Note: the PDK is modified. The flow below ran on IHP SG13G2 with a modified .lib file, in which the cells' delays, pin capacitances and power were randomly rescaled. The results are therefore not those of the original IHP SG13G2. The other PDK files (.lef, .gds, wire RC) are unchanged.

--- src/rtl/adder_arb_pkg.sv ---
// Shared types and default sizing for the adder arbiter.
package adder_arb_pkg;

  localparam int unsigned PROC_SIZE_DEF  = 16;
  localparam int unsigned NUM_REQ_DEF    = 4;
  localparam int unsigned ADD_CYCLES_DEF = 2;

  typedef enum logic {
    StIdle = 1'b0,
    StBusy = 1'b1
  } arb_state_t;

endpackage

--- src/rtl/ripple_carry_adder.sv ---
// Plain ripple-carry adder; the carry chain is allowed several cycles to settle.
module ripple_carry_adder #(
  parameter int unsigned W = 16
) (
  input  logic [W-1:0] a,
  input  logic [W-1:0] b,
  input  logic         cin,
  output logic [W-1:0] sum,
  output logic         cout
);

  logic [W:0] carry;

  assign carry[0] = cin;

  for (genvar i = 0; i < W; i++) begin : g_fa
    assign sum[i]     = a[i] ^ b[i] ^ carry[i];
    assign carry[i+1] = (a[i] & b[i]) | (carry[i] & (a[i] ^ b[i]));
  end

  assign cout = carry[W];

endmodule

--- src/rtl/adder_arbiter.sv ---
// Round-robin arbiter sharing one ripple-carry adder among NUM_REQ requesters.
module adder_arbiter
  import adder_arb_pkg::*;
#(
  parameter int unsigned PROC_SIZE  = PROC_SIZE_DEF,
  parameter int unsigned NUM_REQ    = NUM_REQ_DEF,
  parameter int unsigned ADD_CYCLES = ADD_CYCLES_DEF,
  parameter int unsigned ID_W       = $clog2(NUM_REQ)
) (
  input  logic                         clk,
  input  logic                         rst,
  input  logic [NUM_REQ-1:0]           req,
  input  logic [NUM_REQ*PROC_SIZE-1:0] a_in,
  input  logic [NUM_REQ*PROC_SIZE-1:0] b_in,
  output logic [NUM_REQ-1:0]           gnt,
  output logic                         busy,
  output logic                         res_valid,
  output logic [ID_W-1:0]              res_id,
  output logic [PROC_SIZE-1:0]         res_sum,
  output logic                         res_cout
);

  localparam int unsigned CntW = (ADD_CYCLES > 1) ? $clog2(ADD_CYCLES) : 1;

  arb_state_t           state_q, state_d;
  logic [ID_W-1:0]      last_id_q, last_id_d;
  logic [ID_W-1:0]      id_q, id_d;
  logic [CntW-1:0]      cnt_q, cnt_d;
  logic [PROC_SIZE-1:0] a_q, a_d, b_q, b_d;
  logic [NUM_REQ-1:0]   gnt_q, gnt_d;
  logic                 res_valid_q, res_valid_d;
  logic [ID_W-1:0]      res_id_q, res_id_d;
  logic [PROC_SIZE-1:0] res_sum_q, res_sum_d;
  logic                 res_cout_q, res_cout_d;

  logic [PROC_SIZE-1:0] add_sum;
  logic                 add_cout;
  logic [ID_W-1:0]      win;
  int unsigned          base;

  // First requester found searching upward from last+1, wrapping.
  function automatic logic [ID_W-1:0] rr_pick(input logic [NUM_REQ-1:0] r,
                                               input logic [ID_W-1:0]    last);
    logic [ID_W-1:0] pick;
    int unsigned     idx;
    pick = last;
    for (int unsigned i = NUM_REQ; i > 0; i--) begin
      idx = (int'(last) + i) % NUM_REQ;
      if (r[idx[ID_W-1:0]]) pick = idx[ID_W-1:0];
    end
    return pick;
  endfunction

  // a_q/b_q -> res_sum is a multicycle path of ADD_CYCLES cycles.
  ripple_carry_adder #(
    .W(PROC_SIZE)
  ) u_adder (
    .a   (a_q),
    .b   (b_q),
    .cin (1'b0),
    .sum (add_sum),
    .cout(add_cout)
  );

  always_comb begin
    state_d     = state_q;
    last_id_d   = last_id_q;
    id_d        = id_q;
    cnt_d       = cnt_q;
    a_d         = a_q;
    b_d         = b_q;
    gnt_d       = '0;
    res_valid_d = 1'b0;
    res_id_d    = res_id_q;
    res_sum_d   = res_sum_q;
    res_cout_d  = res_cout_q;
    win         = rr_pick(req, last_id_q);
    base        = int'(win) * PROC_SIZE;

    case (state_q)
      StIdle: begin
        if (|req) begin
          a_d       = a_in[base +: PROC_SIZE];
          b_d       = b_in[base +: PROC_SIZE];
          gnt_d     = NUM_REQ'(1) << win;
          last_id_d = win;
          id_d      = win;
          cnt_d     = '0;
          state_d   = StBusy;
        end
      end
      StBusy: begin
        cnt_d = cnt_q + CntW'(1);
        if (cnt_q == CntW'(ADD_CYCLES - 1)) begin
          res_sum_d   = add_sum;
          res_cout_d  = add_cout;
          res_id_d    = id_q;
          res_valid_d = 1'b1;
          state_d     = StIdle;
        end
      end
      default: state_d = StIdle;
    endcase
  end

  always_ff @(posedge clk or posedge rst) begin
    if (rst) begin
      state_q     <= StIdle;
      last_id_q   <= ID_W'(NUM_REQ - 1);
      id_q        <= '0;
      cnt_q       <= '0;
      a_q         <= '0;
      b_q         <= '0;
      gnt_q       <= '0;
      res_valid_q <= 1'b0;
      res_id_q    <= '0;
      res_sum_q   <= '0;
      res_cout_q  <= 1'b0;
    end else begin
      state_q     <= state_d;
      last_id_q   <= last_id_d;
      id_q        <= id_d;
      cnt_q       <= cnt_d;
      a_q         <= a_d;
      b_q         <= b_d;
      gnt_q       <= gnt_d;
      res_valid_q <= res_valid_d;
      res_id_q    <= res_id_d;
      res_sum_q   <= res_sum_d;
      res_cout_q  <= res_cout_d;
    end
  end

  assign gnt       = gnt_q;
  assign busy      = (state_q == StBusy);
  assign res_valid = res_valid_q;
  assign res_id    = res_id_q;
  assign res_sum   = res_sum_q;
  assign res_cout  = res_cout_q;

endmodule

--- config.mk ---
export PLATFORM = ihp-sg13g2
export DESIGN_NAME = adder_arbiter
export DESIGN_NICKNAME = d
export VERILOG_FILES = /design/src/rtl/adder_arb_pkg.sv /design/src/rtl/ripple_carry_adder.sv /design/src/rtl/adder_arbiter.sv
export SDC_FILE = /design/constraint.sdc
export NUM_CORES = 1
export LEC_CHECK = 0
export BUFFER_PORTS_ARGS = -buffer_cell sg13g2_buf_2
export CAP_MARGIN = 20
export CORE_MARGIN = 17
export CORE_UTILIZATION = 50
export CTS_CLUSTER_SIZE = 5
export DETAILED_ROUTE_END_ITERATION = 10
export GPL_TIMING_DRIVEN = 0
export LIB_FILES = /design/modified/sg13g2_stdcell_typ_1p20V_25C.lib
export MAX_ROUTING_LAYER = Metal4
export PLACE_DENSITY = 0.9
export SLEW_MARGIN = 20
export SYNTH_ARGS = -nofsm -noshare
export SYNTH_HDL_FRONTEND = slang
export SYNTH_HIERARCHICAL = 1
export SYNTH_SLANG_ARGS = --single-unit
--- constraint.sdc ---
create_clock -name clk -period 2.91 [get_ports clk]
set_clock_uncertainty 0.1 [all_clocks]
set_input_delay 0.582 -clock clk [delete_from_list [all_inputs] [get_ports clk]]
set_output_delay 0.582 -clock clk [all_outputs]
set_load 0.02 [all_outputs]
--- ihp-sg13g2_excerpts/config.mk ---
# Some lines of ihp-sg13g2/config.mk
# The design's config.mk overrides what is set with ?=.
export DONT_USE_CELLS += \
sg13g2_lgcp_1 \
sg13g2_sighold \
sg13g2_slgcp_1 \
sg13g2_dfrbp_2
export IO_PLACER_V ?= Metal2
export IO_PLACER_H ?= Metal3
export CORE_MARGIN ?= 17.5
export PLACE_DENSITY ?= 0.65
export MIN_ROUTING_LAYER    ?= Metal2
export MAX_ROUTING_LAYER    ?= Metal5
--- ihp-sg13g2_excerpts/tech.lef ---
# Some lines of ihp-sg13g2/lef/sg13g2_tech.lef
LAYER Metal2
  TYPE ROUTING ;
  DIRECTION VERTICAL ;
  PITCH 0.48 ;
  WIDTH 0.20 ;
END Metal2
LAYER Metal3
  TYPE ROUTING ;
  DIRECTION HORIZONTAL ;
  PITCH 0.42 ;
  WIDTH 0.20 ;
END Metal3
LAYER Metal4
  TYPE ROUTING ;
  DIRECTION VERTICAL ;
  PITCH 0.48 ;
  WIDTH 0.20 ;
END Metal4
LAYER Metal5
  TYPE ROUTING ;
  DIRECTION HORIZONTAL ;
  PITCH 0.42 ;
  WIDTH 0.20 ;
END Metal5
# Some lines of ihp-sg13g2/lef/sg13g2_stdcell.lef
SITE CoreSite
  CLASS CORE ;
  SIZE 0.48 BY 3.78 ;
END CoreSite
--- ihp-sg13g2_excerpts/setRC.tcl ---
# Some lines of ihp-sg13g2/setRC.tcl
# Resistance in kohm and capacitance in pF, per um of wire. Final timing uses extracted values instead.
set_layer_rc -layer Metal2 -resistance 2.53519E-03 -capacitance 1.69121E-04
set_layer_rc -layer Metal3 -resistance 1.54329E-03 -capacitance 1.82832E-04
set_layer_rc -layer Metal4 -resistance 6.31424E-04 -capacitance 1.66454E-04
set_layer_rc -layer Metal5 -resistance 6.84051E-04 -capacitance 8.57431E-05
set_wire_rc -signal -resistance 2.07259E-03 -capacitance 1.73072E-04
set_wire_rc -clock -resistance 2.48603E-03 -capacitance 1.44812E-04
--- ihp-sg13g2_excerpts/modified/cells.lib ---
/* Modified .lib (not the original IHP SG13G2 values) */
/* Excerpt of the modified library that the flow read. Cells: for some kinds of gate, the type with
   the most total area after synthesis of run 1. Some cells of the worst setup path after layout of
   run 1 are included. Delay tables are given for some arcs of that path, cut to the rows and
   columns near its slews and loads. Of an arc's conditions, only those that set its delay on the
   path are kept. The other tables are samples, cut to their first index points. Everything else is
   left out. */
/* /design/modified/sg13g2_stdcell_typ_1p20V_25C.lib (modified) */
library (sg13g2_stdcell_typ_1p20V_25C) {
  delay_model : table_lookup;
  capacitive_load_unit (1,pf);
  leakage_power_unit : "1pW";
  time_unit : "1ns";
  voltage_unit : "1V";
  nom_voltage : 1.2;
  power_lut_template (POWER_7x7ds1) {
    variable_1 : input_transition_time;
    variable_2 : total_output_net_capacitance;
  }
  lu_table_template (TIMING_DELAY_7x7ds1) {
    variable_1 : input_net_transition;
    variable_2 : total_output_net_capacitance;
  }
  power_lut_template (passive_POWER_7x1ds1) {
    variable_1 : input_transition_time;
  }
  cell (sg13g2_a21o_1) {
    area : 12.7008;
    cell_leakage_power : 365.664;
    pin (X) {
      direction : "output";
      function : "((A1*A2)+B1)";
      max_capacitance : 0.3;
      internal_power () {
        related_pin : "B1";
        rise_power (POWER_7x7ds1) {
          index_1 ("0.0186, 0.0966, 0.174");
          index_2 ("0.001, 0.0234");
          values ( \
            "0.0061412, 0.0065501", \
            "0.00579136, 0.00613839", \
            "0.00579832, 0.00602943" \
          );
        }
      }
    }
    pin (A1) {
      direction : "input";
      capacitance : 0.00271758;
    }
    pin (A2) {
      direction : "input";
      capacitance : 0.00280734;
    }
    pin (B1) {
      direction : "input";
      capacitance : 0.00263163;
    }
  }
  cell (sg13g2_a21oi_2) {
    area : 14.5152;
    pin (Y) {
      direction : "output";
      function : "!((A1*A2)+B1)";
      max_capacitance : 0.6;
      timing () {
        related_pin : "A2";
        timing_sense : negative_unate;
        timing_type : combinational;
        cell_fall (TIMING_DELAY_7x7ds1) {
          index_1 ("0.0186, 0.0966, 0.174");
          index_2 ("0.001, 0.0468");
          values ( \
            "0.0810429, 0.274471", \
            "0.136714, 0.348871", \
            "0.172407, 0.413084" \
          );
        }
      }
    }
    pin (A1) {
      direction : "input";
      capacitance : 0.00581304;
    }
    pin (A2) {
      direction : "input";
      capacitance : 0.00608028;
    }
    pin (B1) {
      direction : "input";
      capacitance : 0.00564011;
    }
  }
  cell (sg13g2_and2_1) {
    area : 9.072;
    cell_leakage_power : 227.056;
    pin (X) {
      direction : "output";
      function : "(A*B)";
      max_capacitance : 0.3;
      timing () {
        related_pin : "A";
        timing_sense : positive_unate;
        timing_type : combinational;
        cell_rise (TIMING_DELAY_7x7ds1) {
          index_1 ("0.0186, 0.0966");
          index_2 ("0.001, 0.0234");
          values ( \
            "0.114032, 0.232341", \
            "0.169398, 0.289381" \
          );
        }
      }
    }
    pin (A) {
      direction : "input";
      capacitance : 0.00284767;
    }
    pin (B) {
      direction : "input";
      capacitance : 0.00284045;
    }
  }
  cell (sg13g2_buf_8) {
    area : 23.5872;
    cell_leakage_power : 768.886;
    pin (X) {
      direction : "output";
      function : "A";
      max_capacitance : 2.4;
      timing () {
        related_pin : "A";
        timing_sense : positive_unate;
        timing_type : combinational;
        cell_rise (TIMING_DELAY_7x7ds1) {
          index_1 ("0.0186, 0.0966, 0.174");
          index_2 ("0.001, 0.1872");
          values ( \
            "0.0888339, 0.20465", \
            "0.148949, 0.266635", \
            "0.188059, 0.308867" \
          );
        }
      }
    }
    pin (A) {
      direction : "input";
      capacitance : 0.00762354;
    }
  }
  cell (sg13g2_dfrbpq_1) {
    area : 48.9888;
    cell_leakage_power : 663.671;
    pin (Q) {
      direction : "output";
      function : "IQ";
      max_capacitance : 0.3;
    }
    pin (CLK) {
      direction : "input";
      capacitance : 0.00304665;
      internal_power () {
        rise_power (passive_POWER_7x1ds1) {
          index_1 ("0.0186, 0.0966");
          values ( \
            "0.00817463, 0.00788877" \
          );
        }
      }
    }
    pin (D) {
      direction : "input";
      capacitance : 0.00156158;
    }
    pin (RESET_B) {
      direction : "input";
      capacitance : 0.00559533;
    }
    ff (IQ,IQN) {
      clear : "RESET_B'";
      clocked_on : "CLK";
      next_state : "D";
    }
  }
  cell (sg13g2_dfrbpq_2) {
    area : 50.8032;
    pin (Q) {
      direction : "output";
      function : "IQ";
      max_capacitance : 0.6;
      timing () {
        related_pin : "CLK";
        timing_sense : non_unate;
        timing_type : rising_edge;
        cell_rise (TIMING_DELAY_7x7ds1) {
          index_1 ("0.0186, 0.0966, 0.174");
          index_2 ("0.001, 0.0468");
          values ( \
            "0.296438, 0.423464", \
            "0.3629, 0.489909", \
            "0.408366, 0.535347" \
          );
        }
      }
    }
    pin (CLK) {
      direction : "input";
      capacitance : 0.00305697;
    }
    pin (D) {
      direction : "input";
      capacitance : 0.00156561;
    }
    pin (RESET_B) {
      direction : "input";
      capacitance : 0.00564379;
    }
    ff (IQ,IQN) {
      clear : "RESET_B'";
      clocked_on : "CLK";
      next_state : "D";
    }
  }
  cell (sg13g2_inv_1) {
    area : 5.4432;
    cell_leakage_power : 71.1936;
    pin (Y) {
      direction : "output";
      function : "!(A)";
      max_capacitance : 0.3;
      timing () {
        related_pin : "A";
        timing_sense : negative_unate;
        timing_type : combinational;
        cell_rise (TIMING_DELAY_7x7ds1) {
          index_1 ("0.0186, 0.0966");
          index_2 ("0.001, 0.0234, 0.039");
          values ( \
            "0.0226212, 0.0933866, 0.140951", \
            "0.0438167, 0.140117, 0.189576" \
          );
        }
      }
    }
    pin (A) {
      direction : "input";
      capacitance : 0.00346961;
    }
  }
  cell (sg13g2_mux2_1) {
    area : 18.144;
    cell_leakage_power : 556.726;
    pin (X) {
      direction : "output";
      function : "(!S*A0)+(S*A1)";
      max_capacitance : 0.3;
      timing () {
        related_pin : "A0";
        timing_sense : positive_unate;
        timing_type : combinational;
        cell_rise (TIMING_DELAY_7x7ds1) {
          index_1 ("0.0966, 0.174, 0.3294");
          index_2 ("0.001, 0.0234");
          values ( \
            "0.185985, 0.301217", \
            "0.225233, 0.341916", \
            "0.281878, 0.400889" \
          );
        }
      }
      internal_power () {
        related_pin : "S";
        rise_power (POWER_7x7ds1) {
          index_1 ("0.0186, 0.0966");
          index_2 ("0.001, 0.0234, 0.039");
          values ( \
            "0.00862293, 0.0089845, 0.00901063", \
            "0.00853616, 0.00887939, 0.00893487" \
          );
        }
      }
    }
    pin (A0) {
      direction : "input";
      capacitance : 0.00275274;
    }
    pin (A1) {
      direction : "input";
      capacitance : 0.00285576;
    }
    pin (S) {
      direction : "input";
      capacitance : 0.00499981;
    }
  }
  cell (sg13g2_nand3_1) {
    area : 9.072;
    cell_leakage_power : 197.909;
    pin (Y) {
      direction : "output";
      function : "!(A*B*C)";
      max_capacitance : 0.3;
      timing () {
        related_pin : "A";
        timing_sense : negative_unate;
        timing_type : combinational;
        cell_rise (TIMING_DELAY_7x7ds1) {
          index_1 ("0.0186, 0.0966");
          index_2 ("0.001, 0.0234");
          values ( \
            "0.0445764, 0.155534", \
            "0.0857719, 0.23032" \
          );
        }
      }
    }
    pin (A) {
      direction : "input";
      capacitance : 0.00339813;
    }
    pin (B) {
      direction : "input";
      capacitance : 0.0035512;
    }
    pin (C) {
      direction : "input";
      capacitance : 0.00351542;
    }
  }
  cell (sg13g2_nor2_1) {
    area : 7.2576;
    cell_leakage_power : 191.553;
    pin (Y) {
      direction : "output";
      function : "!(A+B)";
      max_capacitance : 0.3;
    }
    pin (A) {
      direction : "input";
      capacitance : 0.00325353;
    }
    pin (B) {
      direction : "input";
      capacitance : 0.00312339;
    }
  }
  cell (sg13g2_nor4_2) {
    area : 21.7728;
    pin (Y) {
      direction : "output";
      function : "!(A+B+C+D)";
      max_capacitance : 0.6;
      timing () {
        related_pin : "B";
        timing_sense : negative_unate;
        timing_type : combinational;
        cell_fall (TIMING_DELAY_7x7ds1) {
          index_1 ("0.3294, 0.6408");
          index_2 ("0.001, 0.0468");
          values ( \
            "0.121844, 0.260183", \
            "0.161589, 0.355983" \
          );
        }
      }
    }
    pin (A) {
      direction : "input";
      capacitance : 0.006162;
    }
    pin (B) {
      direction : "input";
      capacitance : 0.00611736;
    }
    pin (C) {
      direction : "input";
      capacitance : 0.0060691;
    }
    pin (D) {
      direction : "input";
      capacitance : 0.00592135;
    }
  }
  cell (sg13g2_o21ai_1) {
    area : 9.072;
    cell_leakage_power : 206.423;
    pin (Y) {
      direction : "output";
      function : "!((A1+A2)*B1)";
      max_capacitance : 0.3;
      timing () {
        related_pin : "B1";
        timing_sense : negative_unate;
        timing_type : combinational;
        when : "(!A1 * A2)";
        cell_fall (TIMING_DELAY_7x7ds1) {
          index_1 ("0.174, 0.3294");
          index_2 ("0.001, 0.0234");
          values ( \
            "0.0704628, 0.224484", \
            "0.0864207, 0.283298" \
          );
        }
      }
    }
    pin (A1) {
      direction : "input";
      capacitance : 0.00421444;
    }
    pin (A2) {
      direction : "input";
      capacitance : 0.00417575;
    }
    pin (B1) {
      direction : "input";
      capacitance : 0.00401204;
    }
  }
  cell (sg13g2_or2_1) {
    area : 9.072;
    cell_leakage_power : 249.322;
    pin (X) {
      direction : "output";
      function : "(A+B)";
      max_capacitance : 0.3;
      timing () {
        related_pin : "B";
        timing_sense : positive_unate;
        timing_type : combinational;
        cell_fall (TIMING_DELAY_7x7ds1) {
          index_1 ("0.0186, 0.0966, 0.174, 0.3294");
          index_2 ("0.001, 0.0234");
          values ( \
            "0.143647, 0.251828", \
            "0.197022, 0.306647", \
            "0.234877, 0.347033", \
            "0.290099, 0.407296" \
          );
        }
      }
    }
    pin (A) {
      direction : "input";
      capacitance : 0.002765;
    }
    pin (B) {
      direction : "input";
      capacitance : 0.00257277;
    }
  }
  cell (sg13g2_tielo) {
    area : 7.2576;
    cell_leakage_power : 116.853;
    pin (L_LO) {
      direction : "output";
      function : "0";
    }
  }
  cell (sg13g2_xnor2_1) {
    area : 14.5152;
    cell_leakage_power : 282.412;
    pin (Y) {
      direction : "output";
      function : "!(A^B)";
      max_capacitance : 0.3;
      timing () {
        related_pin : "A";
        timing_sense : non_unate;
        timing_type : combinational;
        cell_rise (TIMING_DELAY_7x7ds1) {
          index_1 ("0.0186, 0.0966, 0.174");
          index_2 ("0.001, 0.0234, 0.039");
          values ( \
            "0.070171, 0.240475, 0.356488", \
            "0.1057, 0.281972, 0.398454", \
            "0.127771, 0.317813, 0.435301" \
          );
        }
      }
    }
    pin (A) {
      direction : "input";
      capacitance : 0.00477852;
    }
    pin (B) {
      direction : "input";
      capacitance : 0.00432506;
    }
  }
}
# results with the modified .lib
==> Word level (Yosys, flattened, before mapping) <==
Index checks and enable logic that the tools add are counted.
{ "word_totals": {"out_inout_bits": 25, "register_bits": 62, "wordCells": 126} }
{ "op_classes": {"eq_ne": 1, "mux": 21, "n_addsub": 5, "shift": 3, "n_lt_le_gt_ge": 4, "reduce_logical": 3, "n_bitwise": 78} }
{ "ops": {"columns": ["op", "n"], "rows": [
  ["64-bit by 7-bit indexed part select with 16-bit output", 2],
  ["1-bit bitwise AND", 31],
  ["1-bit bitwise XOR", 31],
  ["1-bit bitwise OR", 15],
  ["2-bit by 3-bit less-than comparator with 1-bit output, second input constant", 4],
  ["1-bit 2-to-1 mux", 9],
  ["1-bit binary-select mux with 2-bit select", 4],
  ["2-bit 2-to-1 mux", 4],
  ["4-bit 2-to-1 mux", 2],
  ["2-bit by 1-bit adder with 2-bit output, second input constant", 2],
  ["2-bit adder, second input constant", 2],
  ["1-bit case mux with 2 select lines", 2],
  ["2-bit AND reduction", 2],
  ["4-bit OR reduction", 1],
  ["1-bit by 2-bit << shifter with 4-bit output, first input constant", 1],
  ["2-bit != test, second input constant", 1],
  ["1-bit adder, second input constant", 1],
  ["1-bit inverter", 1]
]} }

==> Logic depth before layout (Yosys ltp) <==
Gate-level depths: netlist of run 1.
{ "logic_depth": {"ltp_word": 31, "ltp_mapped": 10, "mapped_depth_nobuf": 10} }

==> Hierarchy <==
Netlist of run 1, hierarchy kept.
{ "modules_own_cells": {"columns": ["module", "seq_area_each_um2", "cells_each", "area_per_inst_um2", "instances"], "rows": [
  ["adder_arbiter", 3037.3, 439, 7684.5, 1],
  ["ripple_carry_adder", 0.0, 151, 1620.1, 1]
]} }

==> Worst setup path before layout of run 1 <==
Ideal clock, no wire load.
{ "synth_timing": {"path_kind": "reg-to-reg", "startpoint": "register b_q[4]", "endpoint": "register res_cout_q, in the netlist res_cout", "path_slack_ns": -0.148, "path_stages_with_launch": 11, "synth_period_minus_slack_ns": 3.058, "setup_time_ns": 0.226, "arrival_time_ns": 2.732, "cell_sequence": "dfrbpq_1 > a21oi_2 > a221oi_1 > o21ai_1 > or2_1 > a22oi_1 > o21ai_1 > a221oi_1 > nor4_1 > a221oi_1 > mux2_1"} }
{ "synth_between": {"elab_chain_cells": 25, "elab_cells_between_ends": 26} }
{ "synth_lines": {"columns": ["item", "line_no", "source"], "rows": [
  ["from (decl)", "adder_arbiter.sv:29", "logic [PROC_SIZE-1:0] a_q, a_d, b_q, b_d;"],
  ["from (signal assigned)", "adder_arbiter.sv:113", "b_q <= '0;"],
  ["from (signal assigned)", "adder_arbiter.sv:125", "b_q <= b_d;"],
  ["1-bit bitwise XOR", "ripple_carry_adder.sv:18", "assign carry[i+1] = (a[i] & b[i]) | (carry[i] & (a[i] ^ b[i]));"],
  ["1-bit bitwise AND", "ripple_carry_adder.sv:18", null],
  ["1-bit bitwise OR *", "ripple_carry_adder.sv:18", null],
  ["1-bit bitwise AND *", "ripple_carry_adder.sv:18", null],
  ["1-bit bitwise OR *", "ripple_carry_adder.sv:18", null],
  ["1-bit bitwise AND *", "ripple_carry_adder.sv:18", null],
  ["1-bit bitwise OR *", "ripple_carry_adder.sv:18", null],
  ["1-bit bitwise AND *", "ripple_carry_adder.sv:18", null],
  ["[... 10 more ...]", null, null],
  ["1-bit bitwise OR *", "ripple_carry_adder.sv:18", null],
  ["1-bit bitwise AND *", "ripple_carry_adder.sv:18", null],
  ["1-bit bitwise OR *", "ripple_carry_adder.sv:18", null],
  ["1-bit bitwise AND *", "ripple_carry_adder.sv:18", null],
  ["1-bit bitwise OR *", "ripple_carry_adder.sv:18", null],
  ["1-bit bitwise AND *", "ripple_carry_adder.sv:18", null],
  ["1-bit bitwise OR *", "ripple_carry_adder.sv:18", null],
  ["net add_cout", "adder_arbiter.sv:37", "logic add_cout;"],
  ["to (signal assigned)", "adder_arbiter.sv:130", "res_cout_q <= res_cout_d;"],
  ["to (decl)", "adder_arbiter.sv:34", "logic res_cout_q, res_cout_d;"]
]} }
The timed path passes the listed nets; every way through them passes the cells marked *.
A chain may end at the register's enable or synchronous reset.

==> Worst setup path in the final report of run 1 <==
{ "layout_timing": {"startpoint": "register a_q[4]", "endpoint": "register res_cout_q, in the netlist res_cout"} }
{ "layout_between": {"elab_chain_cells": 25, "elab_cells_between_ends": 26} }
{ "layout_lines": {"columns": ["item", "line_no", "source"], "rows": [
  ["from (decl)", "adder_arbiter.sv:29", null],
  ["from (signal assigned)", "adder_arbiter.sv:112", "a_q <= '0;"],
  ["from (signal assigned)", "adder_arbiter.sv:124", "a_q <= a_d;"],
  ["1-bit bitwise XOR", "ripple_carry_adder.sv:18", null],
  ["1-bit bitwise AND", "ripple_carry_adder.sv:18", null],
  ["1-bit bitwise OR *", "ripple_carry_adder.sv:18", null],
  ["1-bit bitwise AND *", "ripple_carry_adder.sv:18", null],
  ["1-bit bitwise OR *", "ripple_carry_adder.sv:18", null],
  ["1-bit bitwise AND *", "ripple_carry_adder.sv:18", null],
  ["1-bit bitwise OR *", "ripple_carry_adder.sv:18", null],
  ["1-bit bitwise AND *", "ripple_carry_adder.sv:18", null],
  ["[... 10 more ...]", null, null],
  ["1-bit bitwise OR *", "ripple_carry_adder.sv:18", null],
  ["1-bit bitwise AND *", "ripple_carry_adder.sv:18", null],
  ["1-bit bitwise OR *", "ripple_carry_adder.sv:18", null],
  ["1-bit bitwise AND *", "ripple_carry_adder.sv:18", null],
  ["1-bit bitwise OR *", "ripple_carry_adder.sv:18", null],
  ["1-bit bitwise AND *", "ripple_carry_adder.sv:18", null],
  ["1-bit bitwise OR *", "ripple_carry_adder.sv:18", null],
  ["net add_cout", "adder_arbiter.sv:37", null]
]} }
Marked as above.

==> Cells and area after synthesis of run 1, for the excerpt's cell types <==
{ "synth_cells_by_type": {"columns": ["cell_type", "n", "area_um2"], "rows": [
  ["dfrbpq_1", 62, 3037.3],
  ["a21o_1", 53, 673.1],
  ["mux2_1", 35, 635.0],
  ["inv_1", 95, 517.1],
  ["buf_8", 21, 495.3],
  ["xnor2_1", 24, 348.4],
  ["nand3_1", 31, 281.2],
  ["o21ai_1", 25, 226.8],
  ["nor2_1", 18, 130.6],
  ["and2_1", 10, 90.7],
  ["or2_1", 5, 45.4],
  ["a21oi_2", 2, 29.0],
  ["tielo", 1, 7.3],
  ["other types (23)", 208, 2787.3],
  ["all cells", 590, 9304.6]
]} }

==> Cell delays on the worst setup path of the routed design of run 1 <==
With extracted wires. A load is pins plus wire; the timer also models wire resistance, so a delay can differ from the table's value at that load.
{ "layout_launch": {"path_kind": "reg-to-reg", "launch_clock_arrival_ns": 0.5489} }
{ "layout_path_arcs": {"columns": ["cell_type", "pins", "edge_in_out", "wire_delay_in_ns", "input_slew_ns", "fanout", "load_cap_pF", "cell_delay_ns"], "rows": [
  ["dfrbpq_2", "CLK to Q", "rise to rise", 0.0000, 0.0600, 4, 0.0266, 0.4026],
  ["a21oi_2", "A2 to Y", "rise to fall", 0.0003, 0.1155, 1, 0.0042, 0.1607],
  ["a221oi_1", "B2 to Y", "fall to rise", 0.0000, 0.0943, 1, 0.0069, 0.3746],
  ["o21ai_1", "B1 to Y", "rise to fall", 0.0001, 0.3127, 2, 0.0118, 0.1776],
  ["or2_1", "B to X", "fall to fall", 0.0002, 0.1444, 1, 0.0046, 0.2381],
  ["a22oi_1", "A1 to Y", "fall to rise", 0.0000, 0.0581, 2, 0.0098, 0.2413],
  ["o21ai_1", "A2 to Y", "rise to fall", 0.0001, 0.2731, 3, 0.0110, 0.1681],
  ["a221oi_1", "A1 to Y", "fall to rise", 0.0001, 0.1401, 1, 0.0082, 0.4216],
  ["nor4_2", "B to Y", "rise to fall", 0.0001, 0.3358, 2, 0.0079, 0.1437],
  ["a221oi_1", "B1 to Y", "fall to rise", 0.0001, 0.0977, 1, 0.0047, 0.3098],
  ["mux2_1", "A0 to X", "rise to rise", 0.0000, 0.2797, 1, 0.0023, 0.2707]
]} }
{ "layout_path_end": {"arrival_time_ns": 3.4589, "required_time_ns": 3.1479, "path_slack_ns": -0.3110} }

# results with the modified .lib
==> results of run 1 <==
repair_timing:
item | 4_1_cts | 5_1_grt
gates cloned | 0 | 0
pin swaps | 33 | 37
endpoints found under the hold margin | 0 | 0
resized for setup | 53 | 33
setup endpoints to repair | 40 | 41
setup buffers | 33 | 9
power groups by stage:
stage               clock network, mW  logic (mW)  registers (mW)
finish                          0.655        3.63            1.57
floorplan                           0        2.31            1.58
global placement                    0        2.95            1.56
CTS                             0.656        3.45            1.56
global route                    0.696        3.90            1.61
detailed placement                  0        3.17            1.57
cells in the mapped netlist (all sizes together), types with 7 or more instances:
library cell,instances
a21o,53
mux2,50
or2,8
o21ai,25
nor2b,7
buf,52
nor4,10
and2,10
dfrbpq,62
a221oi,38
nand3,31
xnor2,24
a21oi,14
inv,95
a22oi,39
nor2,20
xor2,7
nand2,21
state kept, by name (all words and copies together), names as in the netlist:
signal     cells
b_q           16
res_id         2
last_id_q      2
res_valid      1
gnt            4
res_cout       1
cnt_q          1
res_sum       16
id_q           2
a_q           16
busy           1
layer usage:
metal / part of all wire [%] / routed length, um / global-route usage, % / up-vias
Metal1: - / - / - / 2627
Metal5: 0 / 0 / - / -
Metal3: 42 / 10520 / 17.01 / 281
Metal4: 7.2 / 1795 / 0.5174 / 0
Metal2: 51 / 12640 / 29.04 / 2419
cell families (layout without fill, tap and decap cells):
family	after synthesis	in the layout	share of synthesized area (%)
compound gates	169	169	21.63
other cells	1	3	0.07800
xor+xnor	31	31	4.836
simple gates	130	130	12.75
mux	50	50	10.04
flops	62	62	32.64
buf+inv	147	406	18.02
stage by stage:
stage	setup slack (ps)	utilization, %	hold slack [ps]
6_report	-311.0	67.76	430.1
5_1_grt	-523.2	67.76	388.1
4_1_cts	-287.8	66.63	405.6
3_5_place_dp	-1018	61.75	447.4
3_3_place_gp	-450.7	59.69	425.4
2_1_floorplan	-122.2	-	397.4
worst max path at each step:
stage | startpoint | endpoint | slack (ps) | cells after the start
2_1_floorplan | a_q[4]$_DFFE_PP0P_ | res_cout$_DFFE_PP0P_ | -120 | 10
3_3_place_gp | a_q[4]$_DFFE_PP0P_ | res_cout$_DFFE_PP0P_ | -450 | 10
3_5_place_dp | req[3] | b_q[3]$_DFFE_PP0P_ | -1020 | 13
4_1_cts | b_q[4]$_DFFE_PP0P_ | res_cout$_DFFE_PP0P_ | -290 | 10
5_1_grt | a_q[4]$_DFFE_PP0P_ | res_cout$_DFFE_PP0P_ | -520 | 11
6_report | a_q[4]$_DFFE_PP0P_ | res_cout$_DFFE_PP0P_ | -310 | 10
cell type report:
class	count	share of cell area (%)
Buffer	50	9.029
Sequential cell	62	25.12
Multi-Input combinational cell	380	38.19
Timing Repair Buffer	242	19.79
Tie cell	3	0.1788
Inverter	95	4.246
Clock buffer	19	3.456
worst max-delay path, cell delays in order, from the launching register on:
cell and delay [ps]:
dfrbpq_2 400, a21oi_2 160, a221oi_1 370, o21ai_1 180, or2_1 240, a22oi_1 240
o21ai_1 170, a221oi_1 420, nor4_2 140, a221oi_1 310, mux2_1 270
==> flow_summary.ini, run 1 <==
[power_and_ir_drop]
power.switching_mw = 2.253
pwr-share-comb_pct = 62.0
internal-power_mw = 3.598
pwr-share-seq_pct = 26.8
peakVddDrop_mv = 8.241
p_per_area_nw_per_um2 = 480.5
clkPwrFrac_pct = 11.2
leakagePower_nw = 867.7
switching_share_pct = 38.50
power_mw = 5.852

[setup_path]
r2r_cells = 10
crit_fanout = 4
crit_arrival_ps = 3460
rrSetupSlack_ps = -310
start_kind = register
reg2reg_from = a_q[4]$_DFFE_PP0P_
path_class = reg -> reg
r2r_end = res_cout$_DFFE_PP0P_
critPathRequiredTime_ps = 3150
cp-end-kind = register

[clock_tree]
clockBufferDepth = 2
ctsHtreeMaxLevel = 4
path_clk_slew_ps = 60
tritoncts = built
cts_buffers = 17
cts_num_sinks = 62
postCtsHoldBufs = 0
clock_latency_ps = 550
clock-root-buffer = buf_4

[logic_synthesis]
yosys.area.top_type_share_pct = 32.64
ys.warnings.count = 4
synthesis.area_um2 = 9306
ys_seq_area_share_pct = 32.64
ys.flop_type = dfrbpq_1
ys_types = 36
synth_seq_cells = 62
synthTopCellsByArea = dfrbpq_1 33%, a21o_1 7.2%, mux2_1 6.8%
syn_area_per_cell_um2 = 15.77
yosysTopAreaCell = dfrbpq_1
syn-instance-count = 590

[run]
maxCapViolations = 0

[worst_hold_path]
min_path_cells = 3
min_to = a_q[13]$_DFFE_PP0P_
min_path_type = in -> reg
holdCritStartpoint = a_in[45]

[floorplanning]
start_util_pct = 51.78
fp.coreArea_um2 = 17970
n_tap_cell = 0
io_pins = 159
dieArea_um2 = 29040
die_w_um = 170.4
die_y_um = 170.4
fp-row-count = 35

[drt]
wl_um = 24960
num_vias = 5327
first_pass_iters = 4
drt_iter0_markers = 395
ant_nets = 0
route.detailed.drc = 0
routedWlPerCell_um = 29.33
avgViaCountPerCell = 6.260

[cells_and_area]
instances_no_fill = 851
mostFrequentLayoutCells = 168 x buf_2, 95 x inv_1, 63 x buf_1
num_antenna_cells = 0
design_area_um2 = 12180
regArea_um2 = 3059
nNetsFinal = 985
multiInputGateArea_um2 = 4650
syn2layout_area_growth_pct = 30.86
mostFrequentLayoutCell = buf_2
drive_above_1_share_pct = 34.55
nFillCells = 818

[global_routing]
grt_pass1_vias = 5196
grt-ovfl-total = 0
grt_max_degree = 17
grt_pass1_wl_um = 36220
antenna_found_initial = 0
grtUsageTotal_pct = 15.66

[timing]
fin_crit_sh_pct = 110.7
finalSetupTns_ps = -1106
rsz0062_at_grt = yes
min_period_ps = 3221
drv_fanout = 1
slew_viol_final = 0
max_freq_mhz = 310.5
layout_setup_ws_ps = -311.0
slew_headroom_pct = 80.70
worst_pin_slew_ps = 483.8
hold_viol = 0
setup_viol = 10

[placed_design]
dp.cells = 798
dp_hpwl_um = 19410
gp_congestion = 0.7544
placed_cell_area_um2 = 11100
numPortBuffers = 155

[outcome]
violations = max-fanout violations, negative setup slack
status = complete, but fails checks
No activity file was read; power rests on OpenSTA's default activity.
==> run 2: changes to the inputs <==
--- a/config.mk
+++ b/config.mk
@@ -7,14 +7,16 @@
 export LEC_CHECK = 0
 export BUFFER_PORTS_ARGS = -buffer_cell sg13g2_buf_2
 export CAP_MARGIN = 20
+export CELL_PAD_IN_SITES_DETAIL_PLACEMENT = 1
+export CELL_PAD_IN_SITES_GLOBAL_PLACEMENT = 1
 export CORE_MARGIN = 17
-export CORE_UTILIZATION = 50
+export CORE_UTILIZATION = 39
 export CTS_CLUSTER_SIZE = 5
 export DETAILED_ROUTE_END_ITERATION = 10
 export GPL_TIMING_DRIVEN = 0
 export LIB_FILES = /design/modified/sg13g2_stdcell_typ_1p20V_25C.lib
 export MAX_ROUTING_LAYER = Metal4
-export PLACE_DENSITY = 0.9
+export PLACE_DENSITY = 0.91
 export SLEW_MARGIN = 20
 export SYNTH_ARGS = -nofsm -noshare
 export SYNTH_HDL_FRONTEND = slang
# results with the modified .lib
==> run 2 against run 1 <==
Net effect:
- the run still ends with max-fanout violations, negative setup slack unresolved
- sequential power is 3% higher
- routed wire length is 47% higher
- highest routed layer unchanged
- first-iteration DRC count is 83% higher
- critical path type unchanged
- largest power group unchanged
==> flow_summary.ini, run 2 (synthesis results as in run 1) <==
[outcome]
status = complete, but fails checks
violations = max-fanout violations, negative setup slack

[timing]
finalSetupTns_ps = -8607
drv_fanout = 1
min_period_ps = 3830
slew_viol_final = 0
slew_headroom_pct = 79.46
layout_setup_ws_ps = -920.2
hold_viol = 0
max_freq_mhz = 261.1
whs_ps = 480.4
setup_viol = 40
fin_crit_sh_pct = 131.6
worst_pin_slew_ps = 515.1
rsz0062_at_grt = yes

[setup_path]
path_cells = a21oi_2 -> a221oi_1 -> o21ai_1 -> or2_1 -> a22oi_1 -> o21ai_1 -> a221oi_1 -> nor4_2 -> a221oi_1 -> mux2_1
reg2reg_from = a_q[4]$_DFFE_PP0P_
rrSetupSlack_ps = -920
critPathRequiredTime_ps = 3060
critical_path.most_common_cell = a221oi_1
critPathSlowestCell = a221oi_1
r2r_cells = 10
crit_fanout = 4
start_kind = register
max_stage_delay_ps = 520
crit_arrival_ps = 3980
cp-end-kind = register
r2r_end = res_cout$_DFFE_PP0P_
path_class = reg -> reg

[cells_and_area]
num_antenna_cells = 0
design_area_um2 = 13420
mostFrequentLayoutCells = 173 x buf_2, 95 x inv_1, 87 x buf_1
syn2layout_area_growth_pct = 44.20
nNetsFinal = 1027
drive_above_1_share_pct = 35.61
mostFrequentLayoutCell = buf_2

[power_and_ir_drop]
peakVddDrop_mv = 6.149
p_per_area_nw_per_um2 = 533.1
leakagePower_nw = 1161
power_mw = 7.154

[drt]
routedWlPerCell_um = 41.11
first_pass_iters = 5
ant_nets = 0
num_vias = 6302
wl_um = 36710
route.detailed.drc = 0
drt_iter0_markers = 724
avgViaCountPerCell = 7.057

[clock_tree]
cts_num_sinks = 62
tritoncts = built
clock-root-buffer = buf_8
postCtsHoldBufs = 0
clockBufferDepth = 2
cts_buffers = 17
clock_latency_ps = 480
ctsHtreeMaxLevel = 4
path_clk_slew_ps = 50

[placed_design]
numPortBuffers = 155
dp_slack_ps = -1010
gp_congestion = 0.7257
dp_hpwl_um = 21780
placed_cell_area_um2 = 11100

[global_routing]
antenna_found_initial = 0
grt_pass1_wl_um = 45320
grt-ovfl-total = 0
grtUsageTotal_pct = 15.87
grt_pass1_vias = 5853
grt_max_degree = 17

[floorplanning]
n_tap_cell = 0
die_w_um = 188.5
dieArea_um2 = 35520
io_pins = 159
die_y_um = 188.5
fp-row-count = 40
fp.coreArea_um2 = 23300
start_util_pct = 39.95

[worst_hold_path]
min_path_type = reg -> reg
holdCritStartpoint = res_sum[15]$_DFFE_PP0P_
min_path_cells = 1
min_to = res_sum[15]$_DFFE_PP0P_

[run]
maxCapViolations = 0
run 2: cell count changes in the layout (fill, tap and decap cells not counted), sizes merged:
cell  delta
buf     +42
run 2: what timing repair did:
| item | 4_1_cts | 5_1_grt |
|---|---|---|
| pin swaps | 43 | 68 |
| setup buffers | 48 | 32 |
| resized for setup | 75 | 65 |
| setup endpoints to repair | 42 | 43 |
run 2: worst max path at each step:
stage | to | depth (start not counted) | slack (ps) | from
floorplan | res_cout$_DFFE_PP0P_ | 10 | -120 | a_q[4]$_DFFE_PP0P_
global placement | res_cout$_DFFE_PP0P_ | 10 | -560 | a_q[4]$_DFFE_PP0P_
detailed placement | b_q[4]$_DFFE_PP0P_ | 13 | -1010 | req[3]
CTS | res_cout$_DFFE_PP0P_ | 10 | -370 | a_q[4]$_DFFE_PP0P_
global route | res_cout$_DFFE_PP0P_ | 10 | -1020 | a_q[4]$_DFFE_PP0P_
finish | res_cout$_DFFE_PP0P_ | 10 | -920 | a_q[4]$_DFFE_PP0P_
run 2: layout make-up:
type                            count  area (um^2)
Fill cell                        1584         9878
Inverter                           95        517.1
Buffer                             50         1245
Clock buffer                       19        778.4
Timing Repair Buffer              284         3128
Multi-Input combinational cell    380         4667
Tie cell                            3        21.77
Sequential cell                    62         3063
run 2: layer usage:
layer   vias up  wire length, um  track usage (%)  part of all wire [%]
Metal5        -                0                -                     0
Metal3      441            13680            15.57                    37
Metal2     3150            19040            31.09                    52
Metal4        0             3986            1.052                    11
Metal1     2711                -                -                     -
run 2: critical path, delay by kind of cell, from the launching register on:
kind | cells | cell delay, ps
mux | 1 | 310
compound gates | 7 | 2390
simple gates | 2 | 410
flops | 1 | 390
run 2: where the power goes:
group          internal [mW]  switching (mW)
Clock                  0.800           0.333
Sequential              1.31           0.307
Combinational           2.23            2.17
run 2: through the flow:
step	utilization [%]	cells
finish	57.60	893
global route	57.60	893
CTS	54.05	864
detailed placement	47.63	798
global placement	46.04	747
floorplan	-	592
==> run 3: changes to the inputs <==
--- a/config.mk
+++ b/config.mk
@@ -9,6 +9,7 @@
 export CAP_MARGIN = 20
 export CELL_PAD_IN_SITES_DETAIL_PLACEMENT = 1
 export CELL_PAD_IN_SITES_GLOBAL_PLACEMENT = 1
+export CORE_ASPECT_RATIO = 1.4
 export CORE_MARGIN = 17
 export CORE_UTILIZATION = 39
 export CTS_CLUSTER_SIZE = 5
# results with the modified .lib
==> run 3 against run 2 <==
Net effect:
- worst hold slack worse by 19 ps
- core utilization down 2.9 points
- total power down 9.5%
- register-to-register slack better by 530 ps
- the flow still finishes with violations (max-fanout violations, negative setup slack)
- setup slack better by 530 ps
- fmax up 16%
==> flow_summary.ini, run 3 (synthesis results as in run 1) <==
[worst_hold_path]
holdCritStartpoint = id_q[0]$_DFFE_PP0P_
min_path_cells = 2
min_to = id_q[0]$_DFFE_PP0P_
min_path_type = reg -> reg

[power_and_ir_drop]
clkPwrFrac_pct = 17.3
pwr-share-seq_pct = 24.4
pwr-share-comb_pct = 58.4
switching_share_pct = 37.48
power_mw = 6.472
p_per_area_nw_per_um2 = 511.6
power.switching_mw = 2.426
leakagePower_nw = 1240
peakVddDrop_mv = 6.007
internal-power_mw = 4.045

[timing]
hold_viol = 0
min_period_ps = 3300
setup_viol = 5
slew_headroom_pct = 81.38
layout_setup_ws_ps = -390.2
slew_viol_final = 0
rsz0062_at_grt = yes
fin_crit_sh_pct = 113.4
whs_ps = 461.2
drv_fanout = 1
worst_pin_slew_ps = 466.9
max_freq_mhz = 303.0

[floorplanning]
fp-row-count = 47
fp.coreArea_um2 = 23110
n_tap_cell = 0
io_pins = 159
start_util_pct = 40.27
die_y_um = 216.8
die_w_um = 164.6
dieArea_um2 = 35670

[global_routing]
grt_pass1_wl_um = 41260
grt-ovfl-total = 0
antenna_found_initial = 0
grt_max_degree = 17
grt_pass1_vias = 5406
grtUsageTotal_pct = 14.57

[setup_path]
r2r_cells = 10
path_cells = nand2_2 -> a221oi_1 -> o21ai_1 -> or2_1 -> a22oi_1 -> o21ai_1 -> a221oi_1 -> nor4_2 -> a221oi_1 -> mux2_1
critPathSlowestCell = a221oi_1
critPathRequiredTime_ps = 3080
start_kind = register
max_stage_delay_ps = 440
path_class = reg -> reg
crit_fanout = 3
reg2reg_from = b_q[4]$_DFFE_PP0P_
cp-end-kind = register
rrSetupSlack_ps = -390
crit_arrival_ps = 3470
critical_path.most_common_cell = a221oi_1
r2r_end = res_cout$_DFFE_PP0P_

[clock_tree]
clock_latency_ps = 480
clock-root-buffer = buf_8
postCtsHoldBufs = 0
path_clk_slew_ps = 50
cts_num_sinks = 62
clockBufferDepth = 2
cts_buffers = 17
tritoncts = built
ctsHtreeMaxLevel = 4

[drt]
wl_metal4_um = 1783
route.detailed.drc = 0
drt_iter0_markers = 375
wl_metal3_um = 11300
metal2_length_um = 15400
num_vias = 5455
ant_nets = 0
first_pass_iters = 5
wl_um = 28480
avgViaCountPerCell = 6.358
routedWlPerCell_um = 33.20

[cells_and_area]
num_antenna_cells = 0
drive_above_1_share_pct = 35.08
mostFrequentLayoutCell = buf_2
syn2layout_area_growth_pct = 35.95
nNetsFinal = 992
mostFrequentLayoutCells = 177 x buf_2, 95 x inv_1, 60 x buf_1

[placed_design]
dp_hpwl_um = 22260
numPortBuffers = 155
gp_congestion = 0.7402

[outcome]
violations = max-fanout violations, negative setup slack
status = complete, but fails checks

[run]
maxCapViolations = 0
## run 3: final cells by class
class	count	area (um^2)
multi-input cells	380	4643
clock buffers	19	778.4
repair buffers	249	2533
inverters	95	517.1
tie cells	3	21.77
plain buffers	50	1105
flip-flops and latches	62	3054
fillers	1601	10460
## run 3: critical path: cells and delay by family, from the launching register on
family | cells | cell delay [ps]
AO/OA/AOI/OAI | 6 | 1800
flip-flops | 1 | 390
multiplexers | 1 | 270
AND/OR/NAND/NOR | 3 | 530
## run 3: what timing repair did
action | CTS | global route
endpoints found under the setup margin | 43 | 37
resized for setup | 57 | 49
pin swaps | 25 | 35
setup buffers | 26 | 20
## run 3: per-layer routing
metal | GRT usage, % | share of wire, %
Metal4 | 0.4051 | 6.3
Metal3 | 14.77 | 40
Metal5 | - | 0
Metal2 | 28.48 | 54
## run 3: stage by stage
stage	setup TNS [ps]	setup slack [ps]	std cells	instance area [um^2]	utilization (%)
6_report	-1521	-390.2	858	12650	54.75
5_1_grt	-2773	-562.5	858	12650	54.75
4_1_cts	-811.6	-312.6	843	12350	53.42
3_5_place_dp	-36080	-1055	798	11100	48.02
3_3_place_gp	-17640	-602.7	747	10730	46.42
2_1_floorplan	-212.9	-122.2	592	9321	-
## run 3: power groups by stage
stage | clock network [mW] | logic, mW | registers, mW
2_1_floorplan | 0 | 2.31 | 1.58
3_3_place_gp | 0 | 3.03 | 1.56
3_5_place_dp | 0 | 3.26 | 1.57
4_1_cts | 1.13 | 3.52 | 1.57
5_1_grt | 1.17 | 4.08 | 1.63
6_report | 1.12 | 3.78 | 1.58
## run 3: worst max-delay path by stage
| stage | start | slack [ps] | end | depth (start not counted) |
|---|---|---|---|---|
| after CTS | a_q[4]$_DFFE_PP0P_ | -310 | res_cout$_DFFE_PP0P_ | 10 |
| after floorplan | a_q[4]$_DFFE_PP0P_ | -120 | res_cout$_DFFE_PP0P_ | 10 |
| after detailed placement | req[3] | -1050 | b_q[2]$_DFFE_PP0P_ | 13 |
| final | b_q[4]$_DFFE_PP0P_ | -390 | res_cout$_DFFE_PP0P_ | 10 |
| after global routing | b_q[9]$_DFFE_PP0P_ | -560 | res_cout$_DFFE_PP0P_ | 9 |
| after global placement | a_q[4]$_DFFE_PP0P_ | -600 | res_cout$_DFFE_PP0P_ | 10 |
